<file path="config.mk">
export PLATFORM = ihp-sg13g2
export DESIGN_NAME = conv2x2_stream
export DESIGN_NICKNAME = d
export VERILOG_FILES = /design/src/rtl/conv_pkg.sv /design/src/rtl/conv2x2_line_buf.sv /design/src/rtl/conv2x2_stream.sv
export SDC_FILE = /design/constraint.sdc
export NUM_CORES = 1
export LEC_CHECK = 0
export ABC_AREA = 0
export ABC_CLOCK_PERIOD_IN_PS = 5400
export BUFFER_PORTS_ARGS = -buffer_cell sg13g2_buf_2
export CORE_AREA = 20 20 235 195
export CTS_BUF_LIST = sg13g2_buf_8 sg13g2_buf_16
export CTS_CLUSTER_SIZE = 8
export DETAILED_ROUTE_END_ITERATION = 6
export DIE_AREA = 0 0 255 215
export SETUP_SLACK_MARGIN = 0.02
export SLEW_MARGIN = 20
export SYNTH_ARGS = -nofsm -noshare
export SYNTH_HDL_FRONTEND = slang
export SYNTH_SLANG_ARGS = --single-unit
</file>
<file path="constraint.sdc">
create_clock -name CLK -period 5.4 [get_ports CLK]
set_input_delay 1.08 -clock CLK [delete_from_list [all_inputs] [get_ports CLK]]
set_output_delay 1.08 -clock CLK [all_outputs]
set_load 0.05 [all_outputs]
</file>
<file path="src/rtl/conv_pkg.sv">
// conv_pkg -- shared types and helpers for the conv2x2_stream engine.
//   state_e        : frame-control FSM states
//   KERN_INIT_DEF  : default reset kernel, packed {K3,K2,K1,K0}
//   conv_out_w()   : signed window-result width for given pixel/coef widths
package conv_pkg;

  typedef enum logic [1:0] {
    IDLE  = 2'd0,
    RUN   = 2'd1,
    FLUSH = 2'd2,
    DONE  = 2'd3
  } state_e;

  localparam logic [15:0] KERN_INIT_DEF = 16'h2222;

  // Each product of an unsigned pixel and signed coefficient fits in
  // PIX_W+COEF_W signed bits; summing four adds two more.
  function automatic int conv_out_w(input int pix_w, input int coef_w);
    return pix_w + coef_w + 2;
  endfunction

endpackage

</file>
<file path="src/rtl/conv2x2_line_buf.sv">
// conv2x2_line_buf -- DEPTH-entry pixel shift buffer for the 2x2 window.
// Shifts one entry per enabled cycle. With DEPTH equal to the frame width,
// before the pixel at (r,c) is shifted in:
//   prev_o    : pixel (r, c-1)     -- bottom-left of the window
//   tap_c_o   : pixel (r-1, c)     -- top-right of the window
//   tap_cm1_o : pixel (r-1, c-1)   -- top-left of the window
// Ports: clk_i, rst_ni (async active-low), en_i, din_i[W], prev_o, tap_c_o, tap_cm1_o.
module conv2x2_line_buf #(
  parameter int unsigned DEPTH = 4,
  parameter int unsigned W     = 4
) (
  input  logic         clk_i,
  input  logic         rst_ni,
  input  logic         en_i,
  input  logic [W-1:0] din_i,
  output logic [W-1:0] prev_o,
  output logic [W-1:0] tap_c_o,
  output logic [W-1:0] tap_cm1_o
);

  logic [W-1:0] sr_q [DEPTH];
  // One stage beyond the line: holds the entry that just fell off the end,
  // which is the top-left pixel of the next window.
  logic [W-1:0] tail_q;

  always_ff @(posedge clk_i or negedge rst_ni) begin
    if (!rst_ni) begin
      for (int unsigned i = 0; i < DEPTH; i++) sr_q[i] <= '0;
      tail_q <= '0;
    end else if (en_i) begin
      sr_q[0] <= din_i;
      for (int unsigned i = 1; i < DEPTH; i++) sr_q[i] <= sr_q[i-1];
      tail_q <= sr_q[DEPTH-1];
    end
  end

  assign prev_o    = sr_q[0];
  assign tap_c_o   = sr_q[DEPTH-1];
  assign tap_cm1_o = tail_q;

endmodule

</file>
<file path="src/rtl/conv2x2_stream.sv">
// conv2x2_stream -- streaming 2x2 (stride 1) convolution over an IMG_H x IMG_W
// raster frame with a runtime-loadable signed kernel and a running frame sum.
// Optional feature: define CONV_RELU_EN to clamp negative window results to 0
// before conv_out and before accumulation.
// Ports:
//   CLK, RSTn (async active-low)
//   start, kern_we/kern_idx/kern_data : control, honoured in IDLE only
//   pix_valid/pix_data/pix_ready      : pixel input handshake (ready in RUN)
//   conv_valid/conv_out/conv_row/conv_col : per-window result strobe (latency 1)
//   sum_out : running signed sum of conv_out, wraps at ACC_W
//   busy    : FSM not IDLE;  done : one-cycle frame-end strobe
module conv2x2_stream
  import conv_pkg::*;
#(
  parameter int PIX_W  = 4,
  parameter int COEF_W = 4,
  parameter int IMG_W  = 4,
  parameter int IMG_H  = 4,
  parameter int ACC_W  = 16,
  parameter logic [4*COEF_W-1:0] KERN_INIT = KERN_INIT_DEF,
  localparam int OUT_W = conv_out_w(PIX_W, COEF_W),
  localparam int ROW_W = $clog2(IMG_H),
  localparam int COL_W = $clog2(IMG_W)
) (
  input  logic              CLK,
  input  logic              RSTn,
  input  logic              start,
  input  logic              kern_we,
  input  logic [1:0]        kern_idx,
  input  logic [COEF_W-1:0] kern_data,
  input  logic              pix_valid,
  input  logic [PIX_W-1:0]  pix_data,
  output logic              pix_ready,
  output logic              conv_valid,
  output logic [OUT_W-1:0]  conv_out,
  output logic [ROW_W-1:0]  conv_row,
  output logic [COL_W-1:0]  conv_col,
  output logic [ACC_W-1:0]  sum_out,
  output logic              busy,
  output logic              done
);

  state_e state_q, state_d;

  logic [ROW_W-1:0]         row_q, row_d;
  logic [COL_W-1:0]         col_q, col_d;
  logic signed [COEF_W-1:0] kern_q [4];
  logic signed [COEF_W-1:0] kern_d [4];
  logic                     conv_valid_q, conv_valid_d;
  logic signed [OUT_W-1:0]  conv_out_q, conv_out_d;
  logic [ROW_W-1:0]         conv_row_q, conv_row_d;
  logic [COL_W-1:0]         conv_col_q, conv_col_d;
  logic signed [ACC_W-1:0]  sum_q, sum_d;

  logic                     accept, last_pix, win_ok, col_last, row_last;
  logic [PIX_W-1:0]         px_tl, px_tr, px_bl;
  logic signed [OUT_W-1:0]  conv_raw, conv_res;

  // ---------------------------------------------------------------- FSM
  always_ff @(posedge CLK or negedge RSTn) begin
    if (!RSTn) state_q <= IDLE;
    else       state_q <= state_d;
  end

  always_comb begin
    state_d = state_q;
    unique case (state_q)
      IDLE:    if (start) state_d = RUN;
      RUN:     if (accept && last_pix) state_d = FLUSH;
      FLUSH:   state_d = DONE;
      DONE:    state_d = IDLE;
      default: state_d = IDLE;
    endcase
  end

  always_comb begin
    pix_ready = (state_q == RUN);
    busy      = (state_q != IDLE);
    done      = (state_q == DONE);
  end

  // ---------------------------------------------------------------- window
  assign accept   = pix_valid & pix_ready;
  assign col_last = (col_q == COL_W'(IMG_W - 1));
  assign row_last = (row_q == ROW_W'(IMG_H - 1));
  assign last_pix = row_last & col_last;
  assign win_ok   = (row_q != '0) && (col_q != '0);

  conv2x2_line_buf #(
    .DEPTH (IMG_W),
    .W     (PIX_W)
  ) u_line_buf (
    .clk_i     (CLK),
    .rst_ni    (RSTn),
    .en_i      (accept),
    .din_i     (pix_data),
    .prev_o    (px_bl),
    .tap_c_o   (px_tr),
    .tap_cm1_o (px_tl)
  );

  // Pixels are zero-extended to signed before multiplying; all operands are
  // widened to OUT_W, which holds the full-precision result.
  always_comb begin
    conv_raw = OUT_W'($signed({1'b0, px_tl}))    * OUT_W'(kern_q[0])
             + OUT_W'($signed({1'b0, px_tr}))    * OUT_W'(kern_q[1])
             + OUT_W'($signed({1'b0, px_bl}))    * OUT_W'(kern_q[2])
             + OUT_W'($signed({1'b0, pix_data})) * OUT_W'(kern_q[3]);
  end

`ifdef CONV_RELU_EN
  assign conv_res = conv_raw[OUT_W-1] ? '0 : conv_raw;
`else
  assign conv_res = conv_raw;
`endif

  // ---------------------------------------------------------------- datapath
  always_comb begin
    row_d        = row_q;
    col_d        = col_q;
    kern_d       = kern_q;
    conv_valid_d = 1'b0;
    conv_out_d   = conv_out_q;
    conv_row_d   = conv_row_q;
    conv_col_d   = conv_col_q;
    sum_d        = sum_q;

    if (state_q == IDLE) begin
      if (kern_we) kern_d[kern_idx] = kern_data;
      if (start) begin
        sum_d = '0;
        row_d = '0;
        col_d = '0;
      end
    end

    if (accept) begin
      if (col_last) begin
        col_d = '0;
        row_d = row_last ? '0 : row_q + 1'b1;
      end else begin
        col_d = col_q + 1'b1;
      end
      if (win_ok) begin
        conv_valid_d = 1'b1;
        conv_out_d   = conv_res;
        conv_row_d   = row_q - 1'b1;
        conv_col_d   = col_q - 1'b1;
        sum_d        = sum_q + ACC_W'(conv_res);
      end
    end
  end

  always_ff @(posedge CLK or negedge RSTn) begin
    if (!RSTn) begin
      row_q        <= '0;
      col_q        <= '0;
      for (int unsigned i = 0; i < 4; i++) kern_q[i] <= KERN_INIT[i*COEF_W +: COEF_W];
      conv_valid_q <= 1'b0;
      conv_out_q   <= '0;
      conv_row_q   <= '0;
      conv_col_q   <= '0;
      sum_q        <= '0;
    end else begin
      row_q        <= row_d;
      col_q        <= col_d;
      kern_q       <= kern_d;
      conv_valid_q <= conv_valid_d;
      conv_out_q   <= conv_out_d;
      conv_row_q   <= conv_row_d;
      conv_col_q   <= conv_col_d;
      sum_q        <= sum_d;
    end
  end

  assign conv_valid = conv_valid_q;
  assign conv_out   = conv_out_q;
  assign conv_row   = conv_row_q;
  assign conv_col   = conv_col_q;
  assign sum_out    = sum_q;

endmodule

</file>
# After elaboration in Yosys (flattened, before gate mapping)
# Index checks and enable logic that the tools add are counted.
word_totals:
  output_inout_bits: 34
  latch_bits: 0
  romBits: 0
  input_bits: 15
  mem_bits_rw: 0
  wordCells: 75
  ff_bits: 73
  n_memories: 0
op_classes:
  add_sub_neg: 8
  n_mux: 21
  div: 0
  reduce_logical: 13
  n_mul: 4
  bitwise_logic: 3
  magnitude_cmp: 2
  n_shift: 0
  n_eq_ne: 7
op_table:
  columns: ["op", "n"]
  rows:
  - ["$mux 16", 4]
  - ["$mul 5x4->9", 4]
  - ["$mux 2", 11]
  - ["$add 10x9->10", 2]
  - ["$add 16x10->16", 1]
  - ["$bwmux 16", 1]
  - ["$add 9x9->10", 1]
  - ["$reduce_bool 2->1", 5]
  - ["$demux 4 s2", 1]
  - ["$eq 2x2->1 const B", 4]
  - ["$pmux 2 s4", 1]
  - ["$reduce_and 2->1", 4]
  - ["$add 2x1->2 const B", 2]
  - ["$mux 4", 1]
  - ["$sub 2x1->2 const B", 2]
  - ["$ge 3x3->1 const B", 1]
  - ["$logic_and 1x1->1", 3]
  - ["$lt 3x1->1 const B", 1]
  - ["$not 2->3", 1]
  - ["$and 1x1->1", 2]
  - ["$eq 2x1->1 const B", 1]
  - ["$logic_not 2->1", 1]
  - ["$mux 1", 2]
  - ["$ne 2x1->1 const B", 1]
  - ["$ne 2x2->1 const B", 1]

# Logic depth before layout (Yosys ltp)
# Gate-level depths: netlist of the first run.
depth:
  depth_word: 7
  depth_mapped: 31
  depth_no_buf: 22

# By module
# A second synthesis of the first run with hierarchy kept.
hier_totals:
  cells_unflattened: 960
  area_unflattened_um2: 12814.3
modules_own_cells:
  columns: ["module", "n_inst", "seq_area_each_um2", "area_each_um2", "cells_per_inst"]
  rows:
  - ["conv2x2_stream", 1, 2596.4, 11322.9, 910]
  - ["conv2x2_line_buf", 1, 979.8, 1491.4, 50]

# Worst setup path before layout of the first run
# Ideal clock, no wire load.
synth_path:
  path_type: "input -> register"
  from: "input port pix_data[0]"
  to: "register sum_q[14] (netlist: sum_out[14])"
  arrival_time_ps: 4402
  n_path_buf: 5
  setup_ps: 120
  required_ps: 5280
  path_stages: 27
  slack_ps: 878
  cell_sequence: "buf_8 > nand2b_2 > xor2_1 > xnor2_1 > xnor2_1 > xnor2_1 > xnor2_1 > xor2_1 > xnor2_1 > buf_8 > xnor2_1 > xnor2_1 > o21ai_1 > a21o_1 > buf_8 > a221oi_1 > a221oi_1 > buf_2 > mux2_1 > nand4_1 > xnor2_1 > or2_1 > a21o_1 > buf_1 > a22oi_1 > mux2_1 > a21o_1"
synth_via:
  elab_chain_len: 5
synth_rtl:
  columns: ["item", "line", "source"]
  rows:
  - ["start, declared", "conv2x2_stream.sv:32", "input logic [PIX_W-1:0] pix_data,"]
  - ["$mul 5x4->9", "conv2x2_stream.sv:108", "+ OUT_W'($signed({1'b0, pix_data})) * OUT_W'(kern_q[3]);"]
  - ["$add 10x9->10", "conv2x2_stream.sv:108", null]
  - ["$add 16x10->16", "conv2x2_stream.sv:149", "sum_d = sum_q + ACC_W'(conv_res);"]
  - ["$mux 16", "conv2x2_stream.sv:144", "if (win_ok) begin"]
  - ["$mux 16", "conv2x2_stream.sv:137", "if (accept) begin"]
  - ["named net sum_d[14]", "conv2x2_stream.sv:53", "logic signed [ACC_W-1:0] sum_q, sum_d;"]
  - ["end signal, assigned", "conv2x2_stream.sv:172", "sum_q <= sum_d;"]
  - ["end, declared", "conv2x2_stream.sv:53", null]
# The timed path passes the listed nets, and every way through them passes these cells.
# A chain may end at the register's enable or synchronous reset.

# Worst setup path after layout of the first run
layout_path:
  from: "input port pix_data[0]"
  to: "register sum_q[15] (netlist: sum_out[15])"
# Same word-level chain as after synthesis.

==> metrics, run 1 <==
Tap Cells 0; Clock Latency Late Sink roughly 300 ps; worst flop-to-flop path startpoint kern_q[11]$_DFFE_PN0P_; number of global-route vias before repair roughly 7600; max-fanout violation count 1; RSZ-0062 raised after global routing false; Total Routing Usage GR 7.29%; Die Wd 255 um; Ports 49; PostCTS Resize Cnt 0; Hold Violations, Final 0; Startpoint Class input pin; routed length on Metal3 14300 um; minimum clock period 4900 ps; port bufs 48; Post-Route WL 30100 um; Hold Crit Class register to register; Yosys cell types 38; slowest CP cell xnor2_1; GP Congestion 0.488; overflow left after global routing 0; CP endpoint kind register; ratio of cells with drive above 1 in the final layout 7.41%; Avg Vias per Cell 6.59; post-synthesis cell count between 1000 and 1500; failing checks fanout limit; most frequent cells in the layout 119 x o21ai_1, 106 x nand2_1, 86 x nor2_1; Least-Margin Pin Slew 476 ps; commonest non-fill, non-tap cell in the layout o21ai_1; Core ar. roughly 0.036 mm^2; Metal4 routed WL 855 um; Worst R2R Path Depth 23; Worst Path Buf+Inv 4; Final ANT Viol Nets 0; min-delay src conv_out[5]$_DFFE_PN0P_; uppermost layer routed Metal5; # clock sinks 73; stages on the worst setup path 26; Fill cells 2325; H-Tree Level Count 4; Max-slew headroom 81.0%; via count 7739; die footprint around 0.055 mm^2; Syn Nets ~1100; largest net degree at the start of global routing 17; Root Buffer buf_8; crit-path max cell delay 230 ps; DR WL/cell ~26 um; sequential element share of the synthesized area 24.6%; Fmax 0.204 GHz; Post-Route Skew 5.93 ps; FP Rows 45; crit path DAT 5080 ps; CP required 5580 ps; Max Cap Viol 0; FF+latch count, synth 73; Net count, final 1184; CP delay by family, top compound AO/OA/AOI/OAI gates; CTS tree built; starting density of the core ~40%; Clock Pin Slew Worst Setup and Hold Paths 30 ps; P&R area growth vs syn 4.93%; status finished with violations; number of buffers created by CTS 17; Worst Setup Path Type input pin to register; max-slew violations 0; DRC violations left 0; Final HPWL DP 24300 um; yosys warns 1; diode count 0; origin of the worst setup path pix_data[0]; Syn Area/Cell 13.0 um^2; Pre-Repair DR Iteration Count 4; hold path depth 2; clk buf depth 2; Crit Path Max Fanout 8; Vert. Die Dim 215 um; CTS Hold Bufs 0; Setup violations, final 0; fin crit share 90.7%; Cell Area, Synth 0.0146 mm^2; initial antenna violation count 0; initial drt markers 289; WL Metal2 15000 um; first-pass GRT wire length 47300 um; setup TNS 0 ps
stage by stage:
step	instance area [um^2]	instances	worst slack, ps	hold WS, ps	utilization [%]
after floorplan	14600	1123	878	262	-
after detailed placement	14500	1145	181	278	39.6
after global placement	14500	1145	303	268	39.6
after global routing	15300	1174	42.1	294	41.9
after CTS	15200	1169	500	287	41.8
final	15300	1174	504	280	41.9
flip-flops by register name, summed over array words and instances, names as in the netlist, 4 cells and up:
| signal | cells |
|---|---|
| kern_q | 16 |
| u_line_buf.sr_q | 8 |
| u_line_buf.prev_o | 4 |
| u_line_buf.tap_cm1_o | 4 |
| sum_out | 16 |
| u_line_buf.tap_c_o | 4 |
| conv_out | 10 |
layer usage:
metal   track usage [%]  up-vias
Metal1                -     4037
Metal2             17.1     3521
Metal3             12.5      177
Metal4                0        4
Metal5                0        -
cell families after synthesis:
logic type / share of synthesized area (%)
flops: 24.6
compound gates: 19.6
xor+xnor: 12.0
simple gates: 29.8
buf+inv: 8.03
mux: 6.11
timing repair:
item                                   in CTS  in global routing
setup buffers                               0                  5
endpoints found under the hold margin       0                  0
setup endpoints to repair                   0                  1
cell type report:
class | instances | area [um^2] | area share, %
Multi-Input combinational cell | 929 | 9810 | 64.2
Clock buffer | 17 | 749 | 4.91
Timing Repair Buffer | 114 | 914 | 5.99
Inverter | 34 | 185 | 1.21
Sequential cell | 73 | 3580 | 23.4
Clock inverter | 7 | 38.1 | 0.249
worst paths after layout:
path                            slack, ps                             end
worst max-delay path                  500           sum_out[15]$_DFF_PN0_
worst min-delay path                  280         conv_out[5]$_DFFE_PN0P_
worst max register to register        820           sum_out[15]$_DFF_PN0_
worst min register to register        280         conv_out[5]$_DFFE_PN0P_
max in group asynchronous            3360         conv_out[6]$_DFFE_PN0P_
min in group asynchronous            1190  u_line_buf.sr_q[5]$_DFFE_PN0P_
synth_stat cells (all sizes together):
cell type  count  area (um^2)
or3           17          216
and3          16          203
and4          10          145
xor2          41          595
or2           15          136
a21o          31          394
nor4           6         87.1
a21oi         77          709
nor2          87          635
and2          41          372
nand3         48          435
or4            1         14.5
nand3b        11          140
a22oi         32          347
nor2b         22          207
xnor2         79         1150
nand2        117          889
buf           87          983
mux2          49          889
inv           34          185
a221oi        22          319
o21ai        119         1080
nand4         20          218
dfrbpq        73         3580
nor3          26          243
nand2b        42          392
worst min-delay path, cell delays in order (launching register included):
cell and delay (ps):
dfrbpq_1 180, nand2_1 40, o21ai_1 40
Power of run 1 is left out: the tool's default activity adds up to more than one toggle a clock period on the data nets, which glitch-free logic cannot reach.
==> run 2: changes to the inputs <==
Settings changed: CORE_AREA 20 20 235 195 to 20 20 212 215, DIE_AREA 0 0 255 215 to 0 0 232 235, PLACE_DENSITY_LB_ADDON set to 0.3.
==> run 2 against run 1 <==
- fmax hardly changed
- critical path depth unchanged
- the run still ends with fanout limit unresolved
- via count is 0.65% lower
==> metrics, run 2 (same netlist as run 1, synthesis figures left out) <==
status finished with violations; failing checks fanout limit; worst flop-to-flop path startpoint kern_q[11]$_DFFE_PN0P_; Max-slew headroom 84.6% (+3.6 points); origin of the worst setup path pix_data[0]; Worst Setup Path Type input pin to register; Ports 49 (unchanged); r2r endpoint sum_out[12]$_DFF_PN0_; die footprint 0.0545 mm^2 (-0.56%); Reg2Reg Setup Slack 850 ps (+30 ps); DR WL/cell 25.1 um (-2.2%); Max Cap Viol 0 (unchanged); most frequent cells in the layout 119 x o21ai_1, 106 x nand2_1, 86 x nor2_1; CP required 5580 ps (about the same); Pre-Repair DR Iteration Count 5 (+1); Least-Margin Pin Slew 386 ps (-89.9 ps); PostCTS Resize Cnt 0 (unchanged); via count 7689 (-0.65%); setup TNS 0 ps (unchanged); Core ar. 0.0362 mm^2 (-0.82%); Total Routing Usage GR 7.14% (-0.15 points); initial antenna violation count 0 (unchanged); Tap Cells 0 (unchanged); ratio of cells with drive above 1 in the final layout 7.61% (+0.20 points); number of global-route vias before repair 7530 (-1.2%); fin crit share 90.7% (about the same); Sequential Area 0.00358 mm^2 (unchanged); max-fanout violation count 1 (unchanged); largest net degree at the start of global routing 17 (unchanged); Hold Crit Class register to register; Crit Path Max Fanout 8 (unchanged); CP endpoint kind register; diode count 0 (unchanged); placed instance count 1145 (unchanged); # clock sinks 73 (unchanged); non-filler instance count after layout 1170 (-0.34%); P&R area growth vs syn 4.76%; hold slack 283 ps (+2.63 ps); Hold Violations, Final 0 (unchanged); Final ANT Viol Nets 0 (unchanged); number of buffers created by CTS 17 (unchanged); Post-Route WL 29300 um (-2.6%); minimum clock period 4900 ps (+1.88 ps); Setup Buffers After CTS 0 (unchanged); Fill cells 2340 (+0.65%); crit path DAT 5080 ps (about the same); footprint of the multi-input gates 0.00981 mm^2 (unchanged); GP Congestion 0.499 (+2.2%); starting density of the core 40.2% (+0.33 points); first-pass GRT wire length 46500 um (-1.9%); Worst R2R Path Depth 25 (+8.7%); H-Tree Level Count 4 (unchanged); Clock Pin Slew Worst Setup and Hold Paths 30 ps (about the same); initial drt markers 401 (+39%); max-slew violations 0 (unchanged); Final HPWL DP 24000 um (-0.95%); Critical path destination sum_out[12]$_DFF_PN0_; Fmax 0.204 GHz (about the same); FP Rows 50 (+11%); clk buf depth 2 (unchanged); RSZ-0062 raised after global routing false; overflow left after global routing 0 (unchanged); Post-Route Skew 15.8 ps (+9.85 ps); Startpoint Class input pin; Clock Latency Late Sink 310 ps (about the same); Net count, final 1180 (-0.34%); CTS tree built; Root Buffer buf_8; commonest non-fill, non-tap cell in the layout o21ai_1; Setup violations, final 0 (unchanged); DRC violations left 0 (unchanged); Avg Vias per Cell 6.57 (-0.31%); CTS Hold Bufs 0 (unchanged); port bufs 48 (unchanged); Vert. Die Dim 235 um (+9.3%); Die Wd 232 um (-9.0%)
## run 2: changes by cell type in the layout (fill, tap and decap cells not counted)
cell / before / now
buf_2: 48 / 50
buf_1: 66 / 60
## run 2: layer usage
metal	wire [um]	global-route usage, %
Metal2	15300	17.4
Metal3	13100	11.7
Metal4	971	0.105
Metal5	9	0
## run 2: worst max-delay path: stages
cell and delay (ps):
buf_2 70, buf_1 170, nand2_2 120, and3_1 120
nor3_2 180, a21oi_1 200, xnor2_1 140, xnor2_1 170
a21oi_1 90, o21ai_1 270, and2_1 170, xnor2_1 120
a22oi_1 230, nand2_1 210, a221oi_1 180, a221oi_1 110
buf_1 160, buf_1 120, nor2b_1 80, o21ai_1 90
nand2b_1 180, nor3_1 310, nor2b_1 170, a22oi_1 80
mux2_1 140, a21o_1 100
## run 2: worst min-delay path by stage
stage,cells past startpoint,endpoint,slack [ps],from
5_1_grt,2,conv_out[1]$_DFFE_PN0P_,300,conv_out[1]$_DFFE_PN0P_
4_1_cts,2,conv_out[3]$_DFFE_PN0P_,290,conv_out[3]$_DFFE_PN0P_
3_3_place_gp,2,u_line_buf.tap_c_o[0]$_DFFE_PN0P_,270,u_line_buf.sr_q[4]$_DFFE_PN0P_
2_1_floorplan,2,u_line_buf.tap_c_o[0]$_DFFE_PN0P_,260,u_line_buf.sr_q[4]$_DFFE_PN0P_
6_report,2,u_line_buf.tap_c_o[1]$_DFFE_PN0P_,280,u_line_buf.sr_q[5]$_DFFE_PN0P_
3_5_place_dp,2,u_line_buf.tap_c_o[1]$_DFFE_PN0P_,280,u_line_buf.sr_q[5]$_DFFE_PN0P_
## run 2: per-stage QoR
step	util (%)	cell area [um^2]	setup WS [ps]
final	42.1	15300	502
after detailed placement	39.9	14500	126
after floorplan	-	14600	878
after CTS	42.1	15200	422
after global placement	39.9	14500	307
after global routing	42.1	15300	118
## run 2: layout make-up
cell class | count | share of cell area (%)
Inverter | 34 | 1.21
Sequential cell | 73 | 23.4
Timing Repair Buffer | 110 | 5.83
Clock buffer | 17 | 4.91
Multi-Input combinational cell | 929 | 64.3
Clock inverter | 7 | 0.250
Power of run 2 is left out for the same reason.
==> run 3: changes to the inputs <==
==> constraint.sdc (replaced) <==
create_clock -name CLK -period 5.4 [get_ports CLK]
set_input_delay 0.54 -clock CLK [delete_from_list [all_inputs] [get_ports CLK]]
set_output_delay 0.54 -clock CLK [all_outputs]
set_load 0.05 [all_outputs]
==> run 3 against run 2 <==
- largest cell class unchanged
- highest routed layer is now Metal4
- setup slack gained 120 ps
- die area is the same
- non-clock buffer count shrank 2
- register-to-register slack lost 220 ps
- via count grew 1.1%
- clock-buffer cell count is the same
- the run still ends with fanout limit unresolved
- critical endpoint is now sum_out[15]$_DFF_PN0_
- sequential share of layout area is essentially flat
- worst hold slack lost 3.3 ps
- critical path type is now register to register
- sequential cell count is the same
==> metrics, run 3 (same netlist as run 1, synthesis figures left out) <==
status finished with violations; failing checks fanout limit; number of buffers created by CTS 17 (unchanged); DR WL/cell 25.5 um (+1.5%); most frequent cells in the layout 119 x o21ai_1, 106 x nand2_1, 86 x nor2_1; Ports 49 (unchanged); fin crit share 88.4% (-2.3 points); commonest non-fill, non-tap cell in the layout o21ai_1; number of global-route vias before repair 7566 (+0.48%); minimum clock period 4770 ps (-125 ps); Core ar. 0.0362 mm^2 (unchanged); FP Rows 50 (unchanged); Sequential Area 0.00358 mm^2 (unchanged); GP Congestion 0.497 (-0.48%); Worst Setup Path Type register to register; # clock sinks 73 (unchanged); first-pass GRT wire length 47500 um (+2.3%); Least-Margin Pin Slew 460 ps (+74.5 ps); CTS Hold Bufs 0 (unchanged); Die Wd 232 um (unchanged); setup TNS 0 ps (unchanged); Final WS setup 627 ps (+125 ps); pre-CTS WS 410 ps (+283 ps); Max Cap Viol 0 (unchanged); DRC violations left 0 (unchanged); Vert. Die Dim 235 um (unchanged); via count 7774 (+1.1%); Reg2Reg Setup Slack 630 ps (-220 ps); Fmax 0.210 GHz (+2.6%); Root Buffer buf_8; r2r endpoint sum_out[15]$_DFF_PN0_; Final ANT Viol Nets 0 (unchanged); CP required 5580 ps (about the same); Net count, final 1178 (-0.17%); Worst R2R Path Depth 23 (-8.0%); initial antenna violation count 0 (unchanged); Clock Pin Slew Worst Setup and Hold Paths 30 ps (about the same); initial drt markers 441 (+10%); Post-Route Skew 7.58 ps (-8.20 ps); Hold EP u_line_buf.tap_c_o[0]$_DFFE_PN0P_; Clock Latency Late Sink 310 ps (about the same); H-Tree Level Count 4 (unchanged); hold path depth 2 (unchanged); largest net degree at the start of global routing 17 (unchanged); clk buf depth 2 (unchanged); CP endpoint kind register; Startpoint Class register; Avg Vias per Cell 6.66 (+1.3%); crit path DAT 4960 ps (-120 ps); die footprint 0.0545 mm^2 (unchanged); Crit Path Max Fanout 8 (unchanged); overflow left after global routing 0 (unchanged); worst flop-to-flop path startpoint u_line_buf.tap_c_o[1]$_DFFE_PN0P_; origin of the worst setup path u_line_buf.tap_c_o[1]$_DFFE_PN0P_; PostCTS Resize Cnt 0 (unchanged); Tap Cells 0 (unchanged); Fill cells 2293 (-2.0%); Hold Crit Class register to register; max-slew violations 0 (unchanged); max-fanout violation count 1 (unchanged); Final HPWL DP 24100 um (+0.40%); diode count 0 (unchanged); RSZ-0062 raised after global routing false; Setup Buffers After CTS 0 (unchanged); Setup violations, final 0 (unchanged); Post-Route WL 29700 um (+1.4%); starting density of the core 40.2% (unchanged); P&R area growth vs syn 4.65%; min-delay src u_line_buf.sr_q[4]$_DFFE_PN0P_; Pre-Repair DR Iteration Count 5 (unchanged); CTS tree built; Max-slew headroom 81.6% (-3.0 points); Hold Violations, Final 0 (unchanged); footprint of the multi-input gates 0.00981 mm^2 (unchanged); port bufs 48 (unchanged); ratio of cells with drive above 1 in the final layout 7.53% (-0.073 points); Total Routing Usage GR 7.27% (+0.13 points)
## run 3: cell count changes in the layout (fill, tap and decap cells not counted), sizes merged
cell,delta
buf,-2
## run 3: area by class of cell
cell class                      instances  area share (%)
Multi-Input combinational cell        929            64.4
Sequential cell                        73            23.5
Timing Repair Buffer                  108            5.73
Clock buffer                           17            4.92
Inverter                               34            1.21
Clock inverter                          7           0.250
## run 3: how the worst max path moves through the flow
stage,endpoint,slack (ps),cells after the start
floorplan,sum_out[14]$_DFF_PN0_,1420,27
global placement,sum_out[15]$_DFF_PN0_,570,26
detailed placement,sum_out[15]$_DFF_PN0_,410,25
CTS,sum_out[15]$_DFF_PN0_,660,23
global route,sum_out[15]$_DFF_PN0_,110,23
finish,sum_out[15]$_DFF_PN0_,630,23
## run 3: through the flow
| step | instance area, um^2 | std cells | hold WS [ps] | util, % |
|---|---|---|---|---|
| floorplan | 14600 | 1123 | 262 | - |
| global placement | 14400 | 1144 | 268 | 39.9 |
| detailed placement | 14400 | 1144 | 271 | 39.9 |
| CTS | 15200 | 1168 | 279 | 42.1 |
| global route | 15200 | 1168 | 301 | 42.1 |
| finish | 15200 | 1168 | 280 | 42.1 |
## run 3: per-layer routing
layer	vias to the layer above	part of all wire, %	wire length (um)	track usage (%)
Metal5	-	0	0	0
Metal2	3559	53	15700	18.6
Metal3	196	44	13000	11.3
Metal1	4019	-	-	-
Metal4	0	3.5	1040	0
## run 3: worst max-delay path, stage by stage, from the launching register on
cell      delay (ps)
dfrbpq_1         250
buf_1            200
nand2_2          140
mux2_1           150
a221oi_1         290
xnor2_1          220
xnor2_1          190
xor2_1           190
xnor2_1          210
buf_1            180
a22oi_1          100
a221oi_1         170
mux2_1           150
a21o_1            90
buf_1            140
a221oi_1         100
a221oi_1         430
mux2_1           280
nand4_1           70
nand4_1          240
o21ai_1          350
nand4_1          160
a21oi_1          130
mux2_1           180
Power of run 3 is left out for the same reason.
